## config.mk

```make
export PLATFORM = ihp-sg13g2
export DESIGN_NAME = traffic_phase_sequencer
export DESIGN_NICKNAME = d
export VERILOG_FILES = /design/src/rtl/traffic_phase_sequencer.sv
export SDC_FILE = /design/constraint.sdc
export NUM_CORES = 1
export LEC_CHECK = 0
export ABC_AREA = 1
export BUFFER_PORTS_ARGS = -buffer_cell sg13g2_buf_2
export CAP_MARGIN = 20
export CORE_UTILIZATION = 45
export DETAILED_ROUTE_END_ITERATION = 10
export PLACE_DENSITY = 0.69
export SYNTH_ARGS = -nofsm -noshare
export SYNTH_HDL_FRONTEND = slang
export SYNTH_SLANG_ARGS = --single-unit
export TNS_END_PERCENT = 30
```

## constraint.sdc

```tcl
create_clock -name clk -period 1.9 [get_ports clk]
set_clock_uncertainty 0.15 [all_clocks]
set_input_delay 0.19 -clock clk [delete_from_list [all_inputs] [get_ports clk]]
set_output_delay 0.19 -clock clk [all_outputs]
set_load 0.01 [all_outputs]
```

## src/rtl/traffic_phase_sequencer.sv

```systemverilog
// -----------------------------------------------------------------------------
// traffic_phase_sequencer
// Multi-phase traffic signal controller. It cycles GREEN -> YELLOW -> ALLRED
// through the demanded phases. Phase 0 is always served. A night-mode request
// switches the controller into flashing operation.
//
// Ports
//   clk         : sole clock, rising edge
//   rst         : synchronous active-low reset
//   green_time  : per-phase green duration in ticks (CNT_W bits per phase)
//   demand      : per-phase service request (bit 0 ignored, phase 0 always served)
//   night_mode  : request for flashing operation
//   light       : per-phase lamps {red, yellow, green}, 3 bits per phase
//   phase       : active phase index
//   ps          : state (0 ALLRED, 1 GREEN, 2 YELLOW, 3 FLASH)
//   count       : remaining ticks in the current state minus one
// -----------------------------------------------------------------------------
module traffic_phase_sequencer #(
    parameter int unsigned N_PHASE   = 4,
    parameter int unsigned CNT_W     = 4,
    parameter int unsigned TICK_DIV  = 1,
    parameter int unsigned T_YEL     = 3,
    parameter int unsigned T_RED_CLR = 1
) (
    input  logic                                              clk,
    input  logic                                              rst,
    input  logic [N_PHASE*CNT_W-1:0]                          green_time,
    input  logic [N_PHASE-1:0]                                demand,
    input  logic                                              night_mode,
    output logic [N_PHASE*3-1:0]                              light,
    output logic [((N_PHASE > 1) ? $clog2(N_PHASE) : 1)-1:0]  phase,
    output logic [1:0]                                        ps,
    output logic [CNT_W-1:0]                                  count
);

    localparam int unsigned PH_W  = (N_PHASE > 1) ? $clog2(N_PHASE) : 1;
    localparam int unsigned DIV_W = (TICK_DIV > 1) ? $clog2(TICK_DIV) : 1;

    typedef enum logic [1:0] {
        ST_ALLRED = 2'd0,
        ST_GREEN  = 2'd1,
        ST_YELLOW = 2'd2,
        ST_FLASH  = 2'd3
    } state_t;

    state_t               r_state,  w_state_n;
    logic [PH_W-1:0]      r_phase,  w_phase_n;
    logic [CNT_W-1:0]     r_count,  w_count_n;
    logic                 r_blink,  w_blink_n;
    logic                 r_force0, w_force0_n;
    logic [DIV_W-1:0]     r_div,    w_div_n;
    logic [N_PHASE*3-1:0] r_light,  w_light_n;

    logic                 w_tick;
    logic [N_PHASE-1:0]   w_req;
    logic [PH_W-1:0]      w_nxt_phase;
    logic [PH_W-1:0]      w_tgt_phase;
    logic [CNT_W-1:0]     w_gt_arr [N_PHASE];
    logic [CNT_W-1:0]     w_gt;
    logic [CNT_W-1:0]     w_gt_m1;

    // Timing tick divider
    assign w_tick  = (r_div == DIV_W'(TICK_DIV - 1));
    assign w_div_n = w_tick ? '0 : r_div + DIV_W'(1);

    // Cyclic search from phase+1. Walking k downwards lets the nearest hit win.
    assign w_req = demand | N_PHASE'(1);

    always_comb begin
        w_nxt_phase = '0;
        for (int unsigned k = N_PHASE; k >= 1; k--) begin
            if (w_req[PH_W'((32'(r_phase) + k) % N_PHASE)]) begin
                w_nxt_phase = PH_W'((32'(r_phase) + k) % N_PHASE);
            end
        end
    end

    // After reset or flashing, service restarts at phase 0 regardless of demand
    assign w_tgt_phase = r_force0 ? '0 : w_nxt_phase;

    for (genvar g = 0; g < int'(N_PHASE); g++) begin : g_gt
        assign w_gt_arr[g] = green_time[CNT_W*g +: CNT_W];
    end

    // A zero green time behaves as one tick, so it loads a count of zero
    assign w_gt    = w_gt_arr[w_tgt_phase];
    assign w_gt_m1 = (w_gt == '0) ? '0 : w_gt - CNT_W'(1);

    // State register
    always_ff @(posedge clk) begin
        if (!rst) begin
            r_state  <= ST_ALLRED;
            r_phase  <= '0;
            r_count  <= CNT_W'(T_RED_CLR - 1);
            r_blink  <= 1'b0;
            r_force0 <= 1'b1;
            r_div    <= '0;
            r_light  <= {N_PHASE{3'b100}};
        end else begin
            r_state  <= w_state_n;
            r_phase  <= w_phase_n;
            r_count  <= w_count_n;
            r_blink  <= w_blink_n;
            r_force0 <= w_force0_n;
            r_div    <= w_div_n;
            r_light  <= w_light_n;
        end
    end

    // Next-state logic. Everything advances only on a tick.
    always_comb begin
        w_state_n  = r_state;
        w_phase_n  = r_phase;
        w_count_n  = r_count;
        w_blink_n  = r_blink;
        w_force0_n = r_force0;

        if (w_tick) begin
            case (r_state)
                ST_ALLRED: begin
                    if (r_count != '0) begin
                        w_count_n = r_count - CNT_W'(1);
                    end else if (night_mode) begin
                        w_state_n = ST_FLASH;
                        w_count_n = '0;
                        w_blink_n = 1'b1;
                    end else begin
                        w_state_n  = ST_GREEN;
                        w_phase_n  = w_tgt_phase;
                        w_count_n  = w_gt_m1;
                        w_force0_n = 1'b0;
                    end
                end
                ST_GREEN: begin
                    if (r_count != '0) begin
                        w_count_n = r_count - CNT_W'(1);
                    end else if ((w_nxt_phase == r_phase) && !night_mode) begin
                        // Sole demanded phase keeps the green, no yellow
                        w_count_n = w_gt_m1;
                    end else begin
                        w_state_n = ST_YELLOW;
                        w_count_n = CNT_W'(T_YEL - 1);
                    end
                end
                ST_YELLOW: begin
                    if (r_count != '0) begin
                        w_count_n = r_count - CNT_W'(1);
                    end else begin
                        w_state_n = ST_ALLRED;
                        w_count_n = CNT_W'(T_RED_CLR - 1);
                    end
                end
                ST_FLASH: begin
                    if (!night_mode) begin
                        w_state_n  = ST_ALLRED;
                        w_phase_n  = '0;
                        w_force0_n = 1'b1;
                        w_count_n  = CNT_W'(T_RED_CLR - 1);
                    end else begin
                        w_blink_n = ~r_blink;
                    end
                end
                default: begin
                    w_state_n = ST_ALLRED;
                    w_count_n = CNT_W'(T_RED_CLR - 1);
                end
            endcase
        end
    end

    // Lamp decode from the next state so that light is registered with ps.
    // Only the active phase can be green, so two greens cannot occur.
    always_comb begin
        w_light_n = '0;
        for (int unsigned p = 0; p < N_PHASE; p++) begin
            if (w_state_n == ST_FLASH) begin
                if (!w_blink_n) begin
                    w_light_n[3*p +: 3] = 3'b000;
                end else if (p == 0) begin
                    w_light_n[3*p +: 3] = 3'b010;
                end else begin
                    w_light_n[3*p +: 3] = 3'b100;
                end
            end else if ((32'(w_phase_n) == p) && (w_state_n == ST_GREEN)) begin
                w_light_n[3*p +: 3] = 3'b001;
            end else if ((32'(w_phase_n) == p) && (w_state_n == ST_YELLOW)) begin
                w_light_n[3*p +: 3] = 3'b010;
            end else begin
                w_light_n[3*p +: 3] = 3'b100;
            end
        end
    end

    assign light = r_light;
    assign phase = r_phase;
    assign ps    = r_state;
    assign count = r_count;

endmodule

```

==> results by group, run 1 <==
Status
  • Outcome: complete, no violations

Critical path
  • Crit path kind: flip-flop to flip-flop
  • Req. time, crit path: about 1.8 ns
  • CP cell instances: buf_8 -> inv_8 -> nand2_1 -> nand2_1 -> nand2_2 -> nand2_2 -> nand2_2 -> nand2_2 -> nand2_2 -> nand3_1 -> buf_4 -> nor2_2 -> nand2b_1 -> nand2_2 -> nor2_2 -> nand3_1 -> buf_1 -> nand3_1 -> nand3_1 -> nand2_1 -> a21oi_1
  • CP arrival: 1.81 ns
  • Most used cell, CP: nand2_2
  • CP startpoint kind: flip-flop
  • Max incr delay on CP: 0.20 ns
  • Slowest-stage cell, CP: dfrbpq_2
  • CP Max Fanout: 6
  • Endpoint type of the worst setup path: flip-flop

Floorplanning
  • Initial Utilization: between 40% and 50%
  • CORE AREA: 5950 sq um
  • Die W: 114 um
  • Total die area: 13,000 sq um
  • Row count: 20
  • Die Ht: 114 um
  • Num tapcells: 0
  • Boundary Pins: 43

Cells and area
  • NumNets Final: 355
  • Layout cell share with drive strength beyond 1: 28.4%
  • Fillers: 368
  • Layout area overhead: 35.4%
  • Antenna diodes: 0

Timing
  • Fin. max-slew vios: 0
  • Final min period: 1.89 ns
  • Tcrit/Tclk final: between 90 and 100%
  • Hold Vio Cnt, Final: 0
  • Setup violations, final: 0
  • Slew HR: 91.7%
  • Hold Slack: 0.0130 ns
  • Worst-margin pin slew: ~0.21 ns
  • RSZ-0062 raised after global routing: true
  • Achievable Freq: 529 MHz
  • Worst Setup Slack, final: 0.0113 ns
  • Pins over their fanout limit: 0

Routing
  • 1st-iter DRT viols: about 110
  • Vias/cell: around 4.8
  • Metal3 WL: 2.07 mm
  • Pre-antenna DRT Iters: 4
  • Via count: 1,598
  • Routed Antenna Nets: 0
  • Wire length on Metal4: 99 um
  • WL Metal2: 3.34 mm
  • Routed WL per cell: 16.6 um
  • DRC errors left: 0
  • Total wire length: 5.51 mm

Yosys
  • Synthesized cell area: 2810 sq um
  • Post-synth top area cell: dfrbpq_1
  • Post-synth top flop: dfrbpq_1
  • Post-synthesis cell count: 221
  • Most numerous cell in the Yosys netlist: nand2_1
  • Post-Syn Area per Cell: around 13 sq um
  • Synth top area share: 40.1%
  • Synthesized flop and latch total: 23
  • Leading post-synthesis cells by cell area: dfrbpq_1 40%, nand2_1 14%, nor2_1 8.0%, a21oi_1 6.8%, inv_1 5.0%
  • Commonest cells post-synth: 53 x nand2_1, 31 x nor2_1, 26 x inv_1
  • Synth Warn #: 1
  • Seq/Total Area, Yosys: 40.1%
  • Post-synth cell types: 28

CTS
  • Hold_buf cts: 0
  • TritonCTS buffer count: 5
  • H-tree depth reported by CTS: 2
  • Clock Tree Root: buf_4
  • CTS tree: done
  • Clk sinks: 23
  • Clock-pin slew on the worst setup and hold paths: 0.04 ns
  • Worst-Skew Late Latency: 0.19 ns
  • Clk buf depth: 2

Global routing
  • First-pass GRT wire length: approximately 8.3 mm
  • Initial antenna violation count: 0
  • GRT Total Usage: 5.69%
  • Largest net degree at the start of global routing: 9
  • Vias in the first global route: between 1,500 and 2,000
  • Total gr overflow: 0

Placement
  • DP HPWL: roughly 4.4 mm
  • Placer Congestion: 0.465
  • Pre-CTS WS: -0.0709 ns
  • Port Buf Inserts: slightly above 40

Flow run
  • Max Cap Viol: 0

Power
  • Pwr dens: about 320 nW/um^2
  • Pleak: 0.146 uW
  • Max IR drop VDD: approximately 4.6 mV

Hold path
  • Hold Crit Class: input pin to flip-flop
## layer usage
metal   global-route usage, %  share of wire (%)  up-vias
Metal1                      -                  -      916
Metal2                   15.0                 61      662
Metal3                   8.56                 38       20
Metal4                      0                1.8        0
Metal5                      0                  0        -
## registers in the layout, indices dropped and copies added, names as in the netlist
register	count
r_blink	1
r_div	1
light	12
ps	2
phase	2
count	4
r_force0	1
## worst paths after layout
path,end,startpoint,depth (start not counted),slack [ns]
max,count[2]$_SDFFE_PN0P_,phase[0]$_SDFF_PN0_,21,0.01
min,light[2]$_SDFF_PN1_,rst,2,0.01
max reg2reg,count[2]$_SDFFE_PN0P_,phase[0]$_SDFF_PN0_,21,0.01
min reg2reg,count[2]$_SDFFE_PN0P_,count[2]$_SDFFE_PN0P_,2,0.19
## per-stage QoR
stage               TNS [ns]  util (%)  total power (uW)  cells  instance area [sq um]
floorplan                  0         -               895    243                   2970
global placement     -0.0387      59.0               991    312                   3510
detailed placement    -0.432      59.0               996    312                   3510
CTS                        0      60.8              1200    321                   3620
global route           -1.19      64.0              1290    331                   3810
finish                     0      64.0              1230    331                   3810
## kinds of logic after synthesis
family	synth area share (%)
AOI/OAI and AO/OA	10.9
xor gates and xnor gates	2.58
buffers and inverters	8.90
DFF	40.1
other	0.516
and+or+nand+nor	37.0
## power breakdown
group | internal, uW | total [uW] | switching [uW]
Sequential | 688 | 705 | 16.9
Clock | 98.5 | 201 | 102
Combinational | 141 | 322 | 181
## worst max-delay path: cells and delay by family (launching register included)
family	cells	cell delay, ns
AND/OR/NAND/NOR	16	1.02
buffers and inverters	4	0.33
flip-flops	1	0.20
AO/OA/AOI/OAI	1	0.06
## cell usage in the layout (no fill, tap or decap), drive strengths merged, types with 5 or more instances in the layout
cell / Yosys / final
a21oi: 22 / 22
tiehi: 1 / 23
nand2: 58 / 58
o21ai: 5 / 5
nand3: 14 / 14
dfrbpq: 23 / 23
inv: 27 / 28
nor2: 35 / 35
buf: 4 / 91
nor2b: 8 / 8
nand2b: 5 / 5
## timing repair
item,CTS,global route
setup buffers,3,10
setup endpoints to repair,12,17
resized for setup,2,31
pin swaps,0,16
## cell type report
| class | instances | area, sq um | share of cell area (%) |
|---|---|---|---|
| clock buffer | 5 | 72.6 | 1.91 |
| inverter | 27 | 165 | 4.34 |
| multi-input combinational | 165 | 1520 | 39.8 |
| sequential | 23 | 1130 | 29.7 |
| timing repair buffer | 86 | 746 | 19.6 |
| clock inverter | 1 | 5.44 | 0.143 |
| tie | 24 | 174 | 4.57 |
No activity file was read; power rests on OpenSTA's default activity.
==> inputs of run 2 (changes only) <==
--- a/config.mk
+++ b/config.mk
@@ -8,9 +8,12 @@
 export ABC_AREA = 1
 export BUFFER_PORTS_ARGS = -buffer_cell sg13g2_buf_2
 export CAP_MARGIN = 20
-export CORE_UTILIZATION = 45
+export CELL_PAD_IN_SITES_DETAIL_PLACEMENT = 0
+export CELL_PAD_IN_SITES_GLOBAL_PLACEMENT = 2
+export CORE_ASPECT_RATIO = 1.75
+export CORE_UTILIZATION = 32
 export DETAILED_ROUTE_END_ITERATION = 10
-export PLACE_DENSITY = 0.69
+export PLACE_DENSITY_LB_ADDON = 0.1
 export SYNTH_ARGS = -nofsm -noshare
 export SYNTH_HDL_FRONTEND = slang
 export SYNTH_SLANG_ARGS = --single-unit
==> results by group, run 2 (synthesis results as in run 1) <==
Routing
  • Routed WL per cell: around 18 um
  • Total wire length: 6.04 mm
  • Routed Antenna Nets: 0
  • DRC errors left: 0
  • Via count: 1,583
  • 1st-iter DRT viols: 41
  • Pre-antenna DRT Iters: 4
  • Vias/cell: 4.74

Hold path
  • Hold Crit Start: count[2]$_SDFFE_PN0P_
  • WHS Path Cells: 2
  • Hold EP: count[2]$_SDFFE_PN0P_
  • Hold Crit Class: flip-flop to flip-flop

Floorplanning
  • Die Ht: 159 um
  • Initial Utilization: around a third
  • Die W: 106 um
  • CORE AREA: 8530 sq um
  • Num tapcells: 0
  • Total die area: 16,800 sq um
  • Boundary Pins: 43
  • Row count: 32

CTS
  • TritonCTS buffer count: 5
  • Clock Tree Root: buf_4
  • CTS tree: done
  • Clock-pin slew on the worst setup and hold paths: 0.05 ns
  • Worst-Skew Late Latency: 0.19 ns
  • Clk buf depth: 2
  • Clk sinks: 23
  • H-tree depth reported by CTS: 2

Critical path
  • Setup crit start: phase[0]$_SDFF_PN0_
  • CP arrival: 1.80 ns
  • Worst-case reg-to-reg path depth: 20
  • Endpoint type of the worst setup path: flip-flop
  • Reg-to-reg startpoint: phase[0]$_SDFF_PN0_
  • Worst r2r dst: count[3]$_SDFFE_PN0P_
  • CP Max Fanout: 8
  • CP startpoint kind: flip-flop
  • Slowest-stage cell, CP: dfrbpq_2
  • R2R Setup Slk: 0.02 ns
  • Crit path kind: flip-flop to flip-flop
  • CP cell instances: buf_8 -> xnor2_1 -> nand2_2 -> nand2_2 -> nand2_2 -> nand2_2 -> nand2_2 -> nand3_1 -> buf_8 -> buf_8 -> a21oi_2 -> nand2b_2 -> nand2_2 -> nor2_2 -> buf_1 -> buf_1 -> a21oi_1 -> a22oi_1 -> nand2b_1 -> a21oi_2
  • Req. time, crit path: 1.82 ns
  • CP Buf/Inv Count: 5
  • Max incr delay on CP: approximately 0.19 ns
  • Most used cell, CP: nand2_2
  • Largest delay share family, worst path: simple AND/OR/NAND/NOR gates

Timing
  • Worst-margin pin slew: around 0.21 ns
  • Final min period: 1.88 ns
  • Setup violations, final: 0
  • Slew HR: between 90% and 100%
  • Achievable Freq: 532 MHz
  • Fin. max-slew vios: 0
  • Pins over their fanout limit: 0
  • Tcrit/Tclk final: 99.0%
  • RSZ-0062 raised after global routing: true
  • Total negative slack: 0 ns
  • Hold Vio Cnt, Final: 0

Global routing
  • GR Metal4 Demand/Resource: 0%
  • Total gr overflow: 0
  • First-pass GRT wire length: ~9.5 mm
  • GR peak layer: Metal2
  • GRT Total Usage: 5.10%
  • Metal3 Usage GRT: 6.14%
  • Initial antenna violation count: 0
  • Largest net degree at the start of global routing: 9
  • Metal2 Use GR: 15.2%
  • Vias in the first global route: 1,598

Cells and area
  • Most common cell after layout, fill and taps aside: buf_2
  • Fin area: 3950 sq um
  • Layout area overhead: 40.5%
  • NumNets Final: 358
  • Layout cell share with drive strength beyond 1: 31.7%
  • Antenna diodes: 0
  • Final Core Density: around 46%
  • Max reg flops: 12
  • Fillers: 585
  • Most frequent cells in the layout: 43 x buf_2, 41 x nand2_1, 40 x buf_1, 24 x inv_1, 23 x tiehi

Placement
  • Placer Congestion: about 0.47
  • Port Buf Inserts: 41
  • DP HPWL: 4.96 mm
  • Placed Area: around 3600 sq um

Power
  • Max IR drop VDD: ~3.8 mV
  • Tot Pwr: 1270 uW
  • Pleak: 0.295 uW
  • Pwr dens: 320 nW/um^2

Flow run
  • Max Cap Viol: 0

Status
  • Outcome: complete, no violations
==> run 2: cell count changes in the layout (fill, tap and decap cells not counted), sizes merged <==
cell         delta
dlygate4sd3     +1
buf             +2
==> run 2: worst max-delay path by stage <==
stage               cells after the start                    end
floorplan                              19  count[1]$_SDFFE_PN0P_
global placement                       18    light[8]$_SDFF_PN1_
detailed placement                     18   light[11]$_SDFF_PN1_
CTS                                    19  count[1]$_SDFFE_PN0P_
global route                           20  count[1]$_SDFFE_PN0P_
finish                                 20  count[3]$_SDFFE_PN0P_
==> run 2: power breakdown <==
part / internal, uW / switching [uW] / total, uW
clock: 98.8 / 109 / 208
sequential: 688 / 17.9 / 706
combinational: 159 / 192 / 351
==> run 2: what timing repair did <==
action / CTS / global route
setup buffers: 1 / 10
gates resized for setup: 3 / 41
hold buffers: 1 / 0
endpoints found under the setup margin: 12 / 16
pin swaps: 2 / 23
endpoints found under the hold margin: 1 / 0
==> run 2: through the flow <==
step	cells	setup slack (ns)	hold WS (ns)
3_5_place_dp	318	-0.0342	0.185
6_report	334	0.0194	0.196
5_1_grt	334	-0.134	0.223
4_1_cts	326	-0.00970	0.201
3_3_place_gp	318	-0.0159	0.178
2_1_floorplan	243	0.0965	0.109
==> run 2: metal layers <==
| layer | vias to the layer above | routed length (um) |
|---|---|---|
| Metal1 | 930 | - |
| Metal2 | 647 | 4000 |
| Metal3 | 6 | 2020 |
| Metal4 | 0 | 23 |
| Metal5 | - | 0 |
==> run 2: layout make-up <==
cell class | count | area (sq um) | share of cell area, %
Clock buffer | 5 | 72.6 | 1.84
Clock inverter | 1 | 5.44 | 0.138
Inverter | 27 | 165 | 4.18
Multi-Input combinational cell | 165 | 1570 | 39.7
Sequential cell | 23 | 1130 | 28.6
Tie cell | 24 | 174 | 4.41
Timing Repair Buffer | 89 | 836 | 21.2
==> run 2: worst register-to-register path, stage delays in order (launching register included) <==
cell and delay (ns):
dfrbpq_2 0.19, buf_8 0.09, xnor2_1 0.13, nand2_2 0.06, nand2_2 0.05, nand2_2 0.04
nand2_2 0.06, nand2_2 0.04, nand3_1 0.11, buf_8 0.12, buf_8 0.08, a21oi_2 0.06
nand2b_2 0.05, nand2_2 0.05, nor2_2 0.04, buf_1 0.08, buf_1 0.07, a21oi_1 0.07
a22oi_1 0.06, nand2b_1 0.11, a21oi_2 0.07
